==> src/rtl/led_hub75_scan_ctrl.sv <==
// HUB75/HUB75E scan and timing generator: panel clock, latch, OE, row address,
// PWM compare code and AL422 read-pointer rewind, driven by the decoder's pixel strobe.
module led_hub75_scan_ctrl #(
    parameter int unsigned PIXEL_COUNT    = 64,
    parameter int unsigned SCAN_ROWS      = 8,
    parameter int unsigned PWM_BITS       = 8,
    parameter int unsigned OE_PREDELAY    = 2,
    parameter int unsigned OE_POSTDELAY   = 2,
    parameter int unsigned BIT_REVERSE    = 1,
    parameter int unsigned OE_ACTIVE_LOW  = 1,
    parameter int unsigned LAT_ACTIVE_LOW = 0,
    parameter int unsigned CLK_ON_FALL    = 0
) (
    input  logic                in_clk,
    input  logic                in_nrst,
    input  logic                pix_strobe,
    input  logic                enable,
    input  logic [7:0]          brightness,
    output logic                led_clk_out,
    output logic                led_lat_out,
    output logic                led_oe_out,
    output logic [4:0]          led_row,
    output logic [PWM_BITS-1:0] pwm_code,
    output logic                fifo_nrst,
    output logic                frame_start
);

    localparam int unsigned PCW = $clog2(PIXEL_COUNT);
    localparam int unsigned RW  = $clog2(SCAN_ROWS);
    localparam int unsigned OW  = PCW + 1;
    localparam int unsigned PW  = PWM_BITS;
    localparam int unsigned W   = PIXEL_COUNT - OE_PREDELAY - OE_POSTDELAY;

    localparam logic [PCW-1:0] PIX_LAST = PCW'(PIXEL_COUNT - 1);
    localparam logic [PCW-1:0] PIX_INIT = PCW'(PIXEL_COUNT - 2);
    localparam logic [PCW-1:0] PIX_FIFO = PCW'(PIXEL_COUNT - 3);
    localparam logic [RW-1:0]  ROW_LAST = RW'(SCAN_ROWS - 1);
    localparam logic [RW-1:0]  ROW_INIT = RW'(SCAN_ROWS - 2);
    localparam logic [PW-1:0]  PWM_MAX  = PW'((2 ** PW) - 2);
    localparam logic [OW-1:0]  OE_ON    = OW'(OE_POSTDELAY);
    localparam logic [OW-1:0]  ON_FULL  = OW'(W);

    logic [PCW-1:0] r_pixel_cnt;
    logic [RW-1:0]  r_row;
    logic [PW-1:0]  r_pwm_cnt;
    logic [7:0]     r_b_q;
    logic [OW-1:0]  r_on_len;
    logic           r_clk;
    logic           r_lat;
    logic           r_oe;
    logic           r_fifo_nrst;
    logic           r_frame_start;

    logic           w_lat;
    logic           w_frame;
    logic           w_fifo_rewind;
    logic [PCW-1:0] w_pix_next;
    logic [OW-1:0]  w_pix_next_ext;
    logic [RW-1:0]  w_row_next;
    logic [PW-1:0]  w_pwm_next;
    logic [OW-1:0]  w_on_end;
    logic [19:0]    w_prod;
    logic [OW-1:0]  w_on_len_calc;
    logic [PW-1:0]  w_pwm_rev;

    assign w_lat          = pix_strobe && (r_pixel_cnt == PIX_LAST);
    assign w_frame        = w_lat && (r_row == ROW_LAST);
    assign w_fifo_rewind  = pix_strobe && (r_pixel_cnt == PIX_FIFO) && (r_row == ROW_LAST);
    assign w_pix_next     = (r_pixel_cnt == PIX_LAST) ? '0 : r_pixel_cnt + PCW'(1);
    assign w_pix_next_ext = OW'(w_pix_next);
    assign w_row_next     = (r_row == ROW_LAST) ? '0 : r_row + RW'(1);
    assign w_pwm_next     = (r_pwm_cnt == PWM_MAX) ? '0 : r_pwm_cnt + PW'(1);
    assign w_on_end       = OE_ON + r_on_len;
    assign w_prod         = 20'(W) * (20'(r_b_q) + 20'd1);
    assign w_on_len_calc  = OW'(w_prod[19:8]);

    // Bit-reversed PWM counter spreads on-time across frames (dithered PWM)
    always_comb begin
        w_pwm_rev = '0;
        for (int i = 0; i < int'(PW); i++) begin
            w_pwm_rev[i] = r_pwm_cnt[PW-1-i];
        end
    end

    // Pixel and row counters; start two pixels early because the decoder prefetches
    always_ff @(posedge in_clk or negedge in_nrst) begin
        if (!in_nrst) begin
            r_pixel_cnt <= PIX_INIT;
            r_row       <= ROW_INIT;
        end else if (pix_strobe) begin
            r_pixel_cnt <= w_pix_next;
            if (w_lat) begin
                r_row <= w_row_next;
            end
        end
    end

    // Per-frame state: PWM step, brightness capture, OE window length
    always_ff @(posedge in_clk or negedge in_nrst) begin
        if (!in_nrst) begin
            r_pwm_cnt <= PWM_MAX;
            r_b_q     <= 8'hFF;
            r_on_len  <= ON_FULL;
        end else begin
            if (w_frame) begin
                r_pwm_cnt <= w_pwm_next;
                r_b_q     <= brightness;
            end
            r_on_len <= w_on_len_calc;
        end
    end

    // Single-cycle strobes: shift clock, latch, frame marker and FIFO rewind
    always_ff @(posedge in_clk or negedge in_nrst) begin
        if (!in_nrst) begin
            r_clk         <= 1'b0;
            r_lat         <= 1'b0;
            r_frame_start <= 1'b0;
            r_fifo_nrst   <= 1'b1;
        end else begin
            r_clk         <= pix_strobe;
            r_lat         <= w_lat;
            r_frame_start <= w_frame;
            r_fifo_nrst   <= !w_fifo_rewind;
        end
    end

    // OE window: opens at the post-latch guard, closes after on_len pixels or on blanking
    always_ff @(posedge in_clk or negedge in_nrst) begin
        if (!in_nrst) begin
            r_oe <= 1'b0;
        end else if (!enable) begin
            r_oe <= 1'b0;
        end else if (pix_strobe) begin
            if ((w_pix_next_ext == OE_ON) && (r_on_len != '0)) begin
                r_oe <= 1'b1;
            end else if (w_pix_next_ext == w_on_end) begin
                r_oe <= 1'b0;
            end
        end
    end

    assign led_clk_out = r_clk ^ (CLK_ON_FALL != 0);
    assign led_lat_out = r_lat ^ (LAT_ACTIVE_LOW != 0);
    assign led_oe_out  = r_oe ^ (OE_ACTIVE_LOW != 0);
    assign led_row     = 5'(r_row);
    assign pwm_code    = (BIT_REVERSE != 0) ? w_pwm_rev : r_pwm_cnt;
    assign fifo_nrst   = r_fifo_nrst;
    assign frame_start = r_frame_start;

endmodule
==> config.mk <==
export PLATFORM = ihp-sg13g2
export DESIGN_NAME = led_hub75_scan_ctrl
export DESIGN_NICKNAME = d
export VERILOG_FILES = /design/src/rtl/led_hub75_scan_ctrl.sv
export SDC_FILE = /design/constraint.sdc
export NUM_CORES = 1
export LEC_CHECK = 0
export BUFFER_PORTS_ARGS = -buffer_cell sg13g2_buf_2
export CAP_MARGIN = 5
export CORE_ASPECT_RATIO = 1.4
export CORE_MARGIN = 25
export CORE_UTILIZATION = 66
export CTS_BUF_LIST = sg13g2_buf_4
export CTS_CLUSTER_DIAMETER = 30
export DETAILED_ROUTE_END_ITERATION = 10
export HOLD_SLACK_MARGIN = 0.06
export PLACE_DENSITY = 0.89
export SLEW_MARGIN = 20
export SYNTH_ARGS = -nofsm -noshare
export SYNTH_HDL_FRONTEND = slang
export SYNTH_SLANG_ARGS = --single-unit
==> constraint.sdc <==
create_clock -name in_clk -period 4.2 [get_ports in_clk]
set_clock_uncertainty 0.05 [all_clocks]
set_input_delay 0.21 -clock in_clk [delete_from_list [all_inputs] [get_ports in_clk]]
set_output_delay 0.21 -clock in_clk [all_outputs]
set_load 0.05 [all_outputs]
==> impl_metrics.yaml, run 1 <==
critical_path:
  endpoint_kind: "flop"
  cp.required_ps: 4240
  cp.arrival_ps: 2100
  critPathKind: "reg -> reg"
  crit_fanout: 8
  critPathLaunchType: "flop"
logic_synthesis:
  ys_ff_latch: 36
  syn-instance-count: 356
  synth_top_cell_area_share_pct: 36.1
  yosysTopAreaCell: "dfrbpq_1"
  yosysMostFrequentCell: "o21ai_1"
  syn_area_um2: 4880
  seq_area_frac_synth_pct: 36.1
  ys_types: 33
  synth_common_cells: "o21ai_1, nand2_1, dfrbpq_1"
  synth.avg_cell_area_um2: 13.7
  synth_area_leaders: "dfrbpq_1, o21ai_1, xnor2_1"
  ys.flop_type: "dfrbpq_1"
  yosysWarnings: 1
floorplanning:
  pin_count: 30
  rows: 26
  core_area_um2: 7080
  chipHeight_um: 152
  nWellTaps: 0
  dieArea_um2: 18600
  die_w_um: 123
  initial_utilization_pct: 69.0
power_and_ir_drop:
  ir_drop_mv: 2.37
  power_density_nw_per_um2: 265
  leakagePower_nw: 142
placed_design:
  dpl.hpwl_mm: 6.97
  place_congestion: 0.476
  port_buffers: 27
sta:
  slew_headroom_pct: 78.1
  fin_crit_ps: 2060
  rsz0062_at_grt: "no"
  slew_violations: 0
  hold_viol_final: 0
  fmax_mhz: 484
  fin_setup_tns_ps: 0
  setup_viol: 0
  max_slew.worst_pin.slew_ps: 549
  final.period_utilization_pct: 49.1
  whs_ps: 80.2
  drv_fanout: 0
drt:
  wire_per_inst_um: 21.8
  drtPass1Iterations: 4
  viasPerCell: 6.46
  drc: 0
  ant_nets: 0
  drt_wl_total_mm: 8.77
  num_vias: 2597
  drt_iter0_markers: 274
final_layout:
  num-fill-cells: 319
  seqCellArea_um2: 1760
  syn_to_final_growth_pct: 7.92
  drive_gt1_share_pct: 9.95
  final_util_pct: 74.4
  multi_input_area_um2: 2700
  fin_nets: 412
  diodes: 0
status:
  outcome: "finished clean"
global_routing:
  grt_usage_pct: 6.47
  antenna_found_initial: 0
  grt_first_pass_wirelength_mm: 14.2
  grt_max_degree: 9
  grt_pass1_vias: 2349
  overflow: 0
clock_tree:
  clk_latency_ps: 220
  post-cts-setup-buffers: 0
  cts.repair.resized: 0
  numCtsBuffers: 9
  cts_sinks: 36
  h-tree-depth: 3
  clock_path_buffers: 2
  clk_pin_slew_worst_paths_ps: 40
  root_buffer: "buf_4"
  cts_tree: "done"
worst_hold_path:
  hold_class: "in -> reg"
run:
  drv_cap: 0
## report_power, final
group	switching, mW	internal, mW
Sequential	0.0626	0.577
Clock	0.0769	0.0812
Combinational	0.347	0.249
Total	0.486	0.907
## state kept, by name, summed over array words and instances (netlist names)
register     flops
r_pwm_cnt        8
fifo_nrst        1
r_pixel_cnt      6
led_lat_out      1
r_on_len         6
frame_start      1
r_oe             1
r_row            3
led_clk_out      1
r_b_q            8
## cell type report
| type | count | area share, % |
|---|---|---|
| Clock buffer | 9 | 2.48 |
| Sequential cell | 36 | 33.5 |
| Inverter | 23 | 2.48 |
| Timing Repair Buffer | 59 | 9.58 |
| Clock inverter | 4 | 0.413 |
| Tie cell | 2 | 0.276 |
| Multi-Input combinational cell | 269 | 51.3 |
## cells in the final DEF, fill, tap and decap left out, types with 2 or more instances in the layout
cell type and instances:
or2_1 3, a21o_1 5, mux2_1 3, nand2_1 38, tielo 2, and3_1 2
nor2_1 27, nand3_1 21, nand4_1 8, nor3_1 9, xor2_1 7, dfrbpq_1 36
or3_1 5, dlygate4sd3_1 3, nand3b_1 3, a221oi_1 10, buf_4 9, nand2b_1 10
or4_1 4, a22oi_1 9, xnor2_1 22, nor4_1 6, inv_1 26, and2_1 10
o21ai_1 43, buf_1 29, buf_2 27, a21oi_1 15, nor2b_1 6
## timing repair
| item | in CTS | in global routing |
|---|---|---|
| endpoints found under the hold margin | 0 | 3 |
| setup endpoints to repair | 0 | 0 |
| hold buffers | 0 | 3 |
## metal layers
metal,global-route usage (%),vias up,wire [um]
Metal2,19.1,1134,5070
Metal4,0.195,0,614
Metal1,-,1342,-
Metal5,0,-,0
Metal3,7.95,121,3080
## metrics by stage
stage,cells,worst slack [ps],instance area [um^2],power [mW]
2_1_floorplan,357,2620,4890,1.12
3_3_place_gp,386,2200,5070,1.21
3_5_place_dp,386,2170,5070,1.23
4_1_cts,399,2140,5220,1.39
5_1_grt,402,1960,5270,1.48
6_report,402,2140,5270,1.39
## critical path, stage by stage (launching register included)
cell	delay (ps)
dfrbpq_1	240
buf_1	140
buf_1	170
nor3_1	150
a221oi_1	160
o21ai_1	70
a221oi_1	420
nand2b_1	160
a221oi_1	90
nor4_2	170
xnor2_1	120
## worst paths after layout
check	slack (ps)	cells past startpoint	startpoint	end
setup reg to reg	2140	10	r_b_q[2]	r_on_len[3]
max in group asynchronous	3280	4	in_nrst	r_oe
min in group asynchronous	120	1	in_nrst	r_pwm_cnt[0]
hold reg to reg	230	1	r_row[1]	r_row[1]
setup / recovery	2140	10	r_b_q[2]	r_on_len[3]
hold / removal	80	2	brightness[1]	r_b_q[1]
## cells by family after synthesis
group	count (synthesis)	synth area share (%)
other cells	1	0.149
simple gates	155	28.6
compound gates	82	17.1
buf+inv	50	8.36
xor+xnor	29	8.63
flops	36	36.1
mux	3	1.12
No activity file was read; power rests on OpenSTA's default activity.
==> run 2, diff against run 1 <==
- ABC_AREA: unset -> 1
- CORE_UTILIZATION: 66 -> 60
- PLACE_DENSITY: 0.89 -> 0.83
- clock period: 4.2 -> 1.9 ns (I/O delays scaled with it)
==> impl_metrics.yaml, run 2 <==
status:
  outcome: "finished with violations"
  violations: "setup timing"
drt:
  ant_nets: 0
  drtPass1Iterations: 4
  num_vias: 2558
  wire_per_inst_um: 18.0
  viasPerCell: 5.62
  wl_metal4_um: 595
  drt_wl_total_mm: 8.21
  drt-metal2-wl_mm: 4.67
  drc: 0
  drt_iter0_markers: 116
  dr.max_layer_used: "Metal4"
  wl_metal3_mm: 2.94
critical_path:
  cp.arrival_ps: 1990
  rrSetupSlack_ps: -30
  critPathKind: "reg -> reg"
  critPathLaunchType: "flop"
  crit_fanout: 6
  endpoint_kind: "flop"
  cp.required_ps: 1960
logic_synthesis:
  yosysTopAreaCell: "dfrbpq_1"
  synth-compound-area-share_pct: 9.06
  syn_area_um2: 4450
  syn-instance-count: 359
  ys_types: 22
  synth.avg_cell_area_um2: 12.4
  yosys.area_share.simple_pct: 36.5
  synthMuxAreaShare_pct: 0
  synth_common_cells: "nand2_1, inv_1, dfrbpq_1"
  synth_area_leaders: "dfrbpq_1, nand2_1, nand3_1"
  synth_xor_area_share_pct: 7.18
  yosysMostFrequentCell: "nand2_1"
  ys.flop_type: "dfrbpq_1"
  yosysWarnings: 1
  seq_area_frac_synth_pct: 39.7
  ys_ff_latch: 36
  synth_comb_area_leader: "simple AND/OR/NAND/NOR gates"
  synth_top_cell_area_share_pct: 39.7
clock_tree:
  cts_tree: "done"
  cts_sinks: 36
  h-tree-depth: 3
  root_buffer: "buf_4"
  numCtsBuffers: 9
  clock_path_buffers: 2
  clk_latency_ps: 230
  clk_pin_slew_worst_paths_ps: 40
sta:
  slew_headroom_pct: 90.8
  slew_violations: 0
  fmax_mhz: 517
  max_slew.worst_pin.slew_ps: 231
  hold_viol_final: 0
  fin_setup_tns_ps: -60.0
  setup_viol: 2
  setup_slack_ps: -33.1
  final.period_utilization_pct: 102
  rsz0062_at_grt: "yes"
  fin_crit_ps: 1930
  drv_fanout: 0
final_layout:
  diodes: 0
  fin_nets: 465
  drive_gt1_share_pct: 16.9
  syn_to_final_growth_pct: 22.3
  fin_cells: 455
  largestRegisters: "r_b_q x8, r_pwm_cnt x8"
  final_cell_mix: "nand2_1, inv_1, buf_1, dfrbpq_1, buf_2"
  final_common_cell: "nand2_1"
global_routing:
  grt_pass1_vias: 2310
  grt_max_degree: 9
  overflow: 0
  grt_first_pass_wirelength_mm: 13.2
  grt_usage_pct: 6.01
  antenna_found_initial: 0
floorplanning:
  die_w_um: 123
  initial_utilization_pct: 62.8
  core_area_um2: 7080
  pin_count: 30
  dieArea_um2: 18600
  chipHeight_um: 152
  rows: 26
  nWellTaps: 0
placed_design:
  port_buffers: 27
  dp.cells: 412
  dpl.hpwl_mm: 6.10
  place_congestion: 0.476
run:
  drv_cap: 0
worst_hold_path:
  hold_class: "reg -> reg"
==> run 2: final timing paths <==
check | from | end | depth (start not counted)
max | r_b_q[1] | r_on_len[3] | 19
min | r_oe | r_oe | 2
max reg2reg | r_b_q[1] | r_on_len[3] | 19
min reg2reg | r_oe | r_oe | 2
max in group asynchronous | in_nrst | r_on_len[4] | 4
min in group asynchronous | in_nrst | r_row[2] | 2
==> run 2: routing by layer <==
layer | GRT usage (%) | vias up
Metal5 | 0 | -
Metal4 | 0.632 | 0
Metal1 | - | 1357
Metal2 | 16.5 | 1102
Metal3 | 7.99 | 99
==> run 2: cell type report <==
type	instances	area [um^2]
Multi-Input combinational cell	263	2410
Inverter	54	299
Clock inverter	4	21.8
Tie cell	2	14.5
Timing Repair Buffer	87	795
Fill cell	345	1640
Clock buffer	9	131
Sequential cell	36	1770
==> run 2: critical path, cell delays in order, from the launching register on <==
cell,delay [ps]
dfrbpq_2,190
nor2_2,80
nand4_1,130
buf_2,120
nand2_2,70
buf_1,90
nand3_1,110
buf_1,100
nand2_1,30
nand2b_1,90
o21ai_1,100
nand2b_1,140
nand2_2,80
nor2_1,70
nand3_1,130
nand2_2,80
nand2_2,50
nand2_1,40
nand2_1,40
nand2_1,30
==> run 2: logic make-up (layout without fill, tap and decap cells) <==
group	Yosys count	after routing
xor gates and xnor gates	22	22
and+or+nand+nor	197	197
other	1	2
AOI/OAI and AO/OA	44	44
buffers and inverters	59	154
DFF	36	36
==> run 2: stage by stage <==
stage / setup WS (ps) / cell area, um^2 / hold slack (ps) / utilization (%)
after floorplan: 67.3 / 4450 / 77.2 / -
after global placement: 12.3 / 4880 / 176 / 69.0
after detailed placement: -55.6 / 4880 / 180 / 69.0
after CTS: 12.6 / 5240 / 256 / 74.0
after global routing: -219 / 5440 / 269 / 76.8
final: -33.1 / 5440 / 255 / 76.8
==> run 2: timing repair <==
item                                   in CTS  in global routing
setup endpoints to repair                   4                  6
hold buffers                               11                  0
pin swaps                                   1                 19
endpoints found under the hold margin      12                  0
gates resized for setup                     0                 26
setup buffers                               3                 16
Power of run 2 is not shown: default switching activity piles up to over one toggle a cycle in this logic, so the estimate is an artifact.
==> run 3, diff against run 2 <==
- CELL_PAD_IN_SITES_DETAIL_PLACEMENT: unset -> 1
- CELL_PAD_IN_SITES_GLOBAL_PLACEMENT: unset -> 2
- CORE_UTILIZATION: 60 -> 37
- PLACE_DENSITY: 0.83 -> unset
- PLACE_DENSITY_LB_ADDON: unset -> 0.1
==> impl_metrics.yaml, run 3 (synthesized netlist as in run 2, its figures left out) <==
status:
  outcome: "finished with violations"
  violations: "setup timing"
placed_design:
  port_buffers: 27
  dp.cells: 439
  dp_slack_ps: -23.0
  dpl.hpwl_mm: 7.68
  place_congestion: 0.517
  placed_area_um2: 5090
sta:
  slew_headroom_pct: 91.4
  setup_slack_ps: -11.1
  fin_crit_ps: 1910
  setup_viol: 1
  rsz0062_at_grt: "yes"
  fin_setup_tns_ps: -11.1
  fmax_mhz: 523
  slew_violations: 0
  max_slew.worst_pin.slew_ps: 217
  hold_viol_final: 0
  drv_fanout: 0
  final.period_utilization_pct: 101
critical_path:
  startpoint: "r_b_q[1]"
  cp.arrival_ps: 1970
  cp.required_ps: 1960
  critPathKind: "reg -> reg"
  worstPathCellList: "nor2_2 -> nand3_1 -> buf_2 -> nand2_2 -> nand2_2 -> a21oi_2 -> nand3_1 -> buf_1 -> nand2_1 -> nand2_1 -> nand2_1 -> nand2b_1 -> nand2_2 -> nand2_2 -> nand2_2 -> nand3_1 -> nand2_2 -> nand3_1 -> nand2_1"
  cp-endpoint: "r_on_len[4]"
  path_delay_family: "simple AND/OR/NAND/NOR gates"
  r2r_end: "r_on_len[4]"
  reg2reg_from: "r_b_q[1]"
  critPathLaunchType: "flop"
  path_depth: 19
  crit_buf_inv: 2
  cp_common_cell: "nand2_2"
  rr_worst_depth: 19
  cp_slowest_cell: "dfrbpq_2"
  rrSetupSlack_ps: -10
  endpoint_kind: "flop"
  crit_fanout: 4
  critPathMaxStageDelay_ps: 190
run:
  drv_cap: 0
final_layout:
  drive_gt1_share_pct: 24.1
  multi_input_area_um2: 2530
  fin_cells: 482
  num-fill-cells: 874
  syn_to_final_growth_pct: 30.3
  largestRegisters: "r_b_q x8, r_pwm_cnt x8"
  diodes: 0
  design_area_um2: 5800
  seqCellArea_um2: 1770
  fin_nets: 492
  final_common_cell: "nand2_1"
  final_cell_mix: "nand2_1, buf_1, inv_1, buf_2, nand2_2"
floorplanning:
  die_w_um: 143
  rows: 33
  dieArea_um2: 25600
  core_area_um2: 11500
  chipHeight_um: 180
  initial_utilization_pct: 38.7
  pin_count: 30
  nWellTaps: 0
clock_tree:
  numCtsBuffers: 9
  h-tree-depth: 3
  cts_tree: "done"
  clock_path_buffers: 2
  cts_sinks: 36
  clk_latency_ps: 230
  clk_pin_slew_worst_paths_ps: 40
  root_buffer: "buf_4"
global_routing:
  grt_pass1_vias: 2580
  antenna_found_initial: 0
  grt_first_pass_wirelength_mm: 15.2
  overflow: 0
  grt_max_degree: 9
  grt_usage_pct: 5.30
drt:
  ant_nets: 0
  drc: 0
  drt_iter0_markers: 64
  num_vias: 2530
  wire_per_inst_um: 20.0
  viasPerCell: 5.25
  drtPass1Iterations: 4
  drt_wl_total_mm: 9.66
worst_hold_path:
  hold_class: "reg -> reg"
run 3: cell types whose count changed in the layout (fill, tap and decap cells not counted), moves of 3 or more:
cell and change:
a21oi_1 -7, nor2_1 -4, dfrbpq_1 -3, nor2_2 +4
a21oi_2 +7, dfrbpq_2 +3, nand2_1 -13, buf_1 +19
nand2_2 +13, buf_2 +6
run 3: worst reg2reg max path, delay by kind of cell (launching register included):
family                 cells  stage delay (ps)
AOI/OAI and AO/OA          1               90
DFF                        1              190
and+or+nand+nor           16             1230
buffers and inverters      2              230
run 3: area by class of cell:
cell class | instances | area share (%)
Clock buffer | 9 | 2.25
Inverter | 54 | 5.23
Clock inverter | 4 | 0.376
Timing Repair Buffer | 114 | 17.7
Sequential cell | 36 | 30.6
Multi-Input combinational cell | 263 | 43.6
Tie cell | 2 | 0.250
run 3: worst min path at each step:
| stage | from | end | slack [ps] | cells past startpoint |
|---|---|---|---|---|
| final | r_oe | r_oe | 250 | 2 |
| after global placement | brightness[3] | r_b_q[3] | 190 | 2 |
| after global routing | r_pixel_cnt[4] | r_pixel_cnt[4] | 270 | 1 |
| after detailed placement | brightness[2] | r_b_q[2] | 180 | 2 |
| after CTS | r_oe | r_oe | 250 | 2 |
| after floorplan | pix_strobe | led_clk_out | 80 | 0 |
run 3: layer usage:
layer	vias up	GRT usage, %	routed length, um
Metal3	16	6.63	3530
Metal2	1100	15.7	6040
Metal4	0	0	89
Metal1	1414	-	-
Metal5	-	0	0
run 3: what timing repair did:
| action | 4_1_cts | 5_1_grt |
|---|---|---|
| gates resized for setup | 12 | 48 |
| endpoints found under the hold margin | 12 | 0 |
| setup buffers | 4 | 15 |
| setup endpoints to repair | 2 | 7 |
| hold buffers | 11 | 0 |
| pin swaps | 7 | 24 |
run 3: stage by stage:
step                      utilization (%)  hold WS [ps]
after floorplan                         -          77.2
after global placement               44.3           188
after detailed placement             44.3           182
after CTS                            48.0           253
final                                50.4           246
after global routing                 50.4           272
Power of run 3 is left out for the same reason.
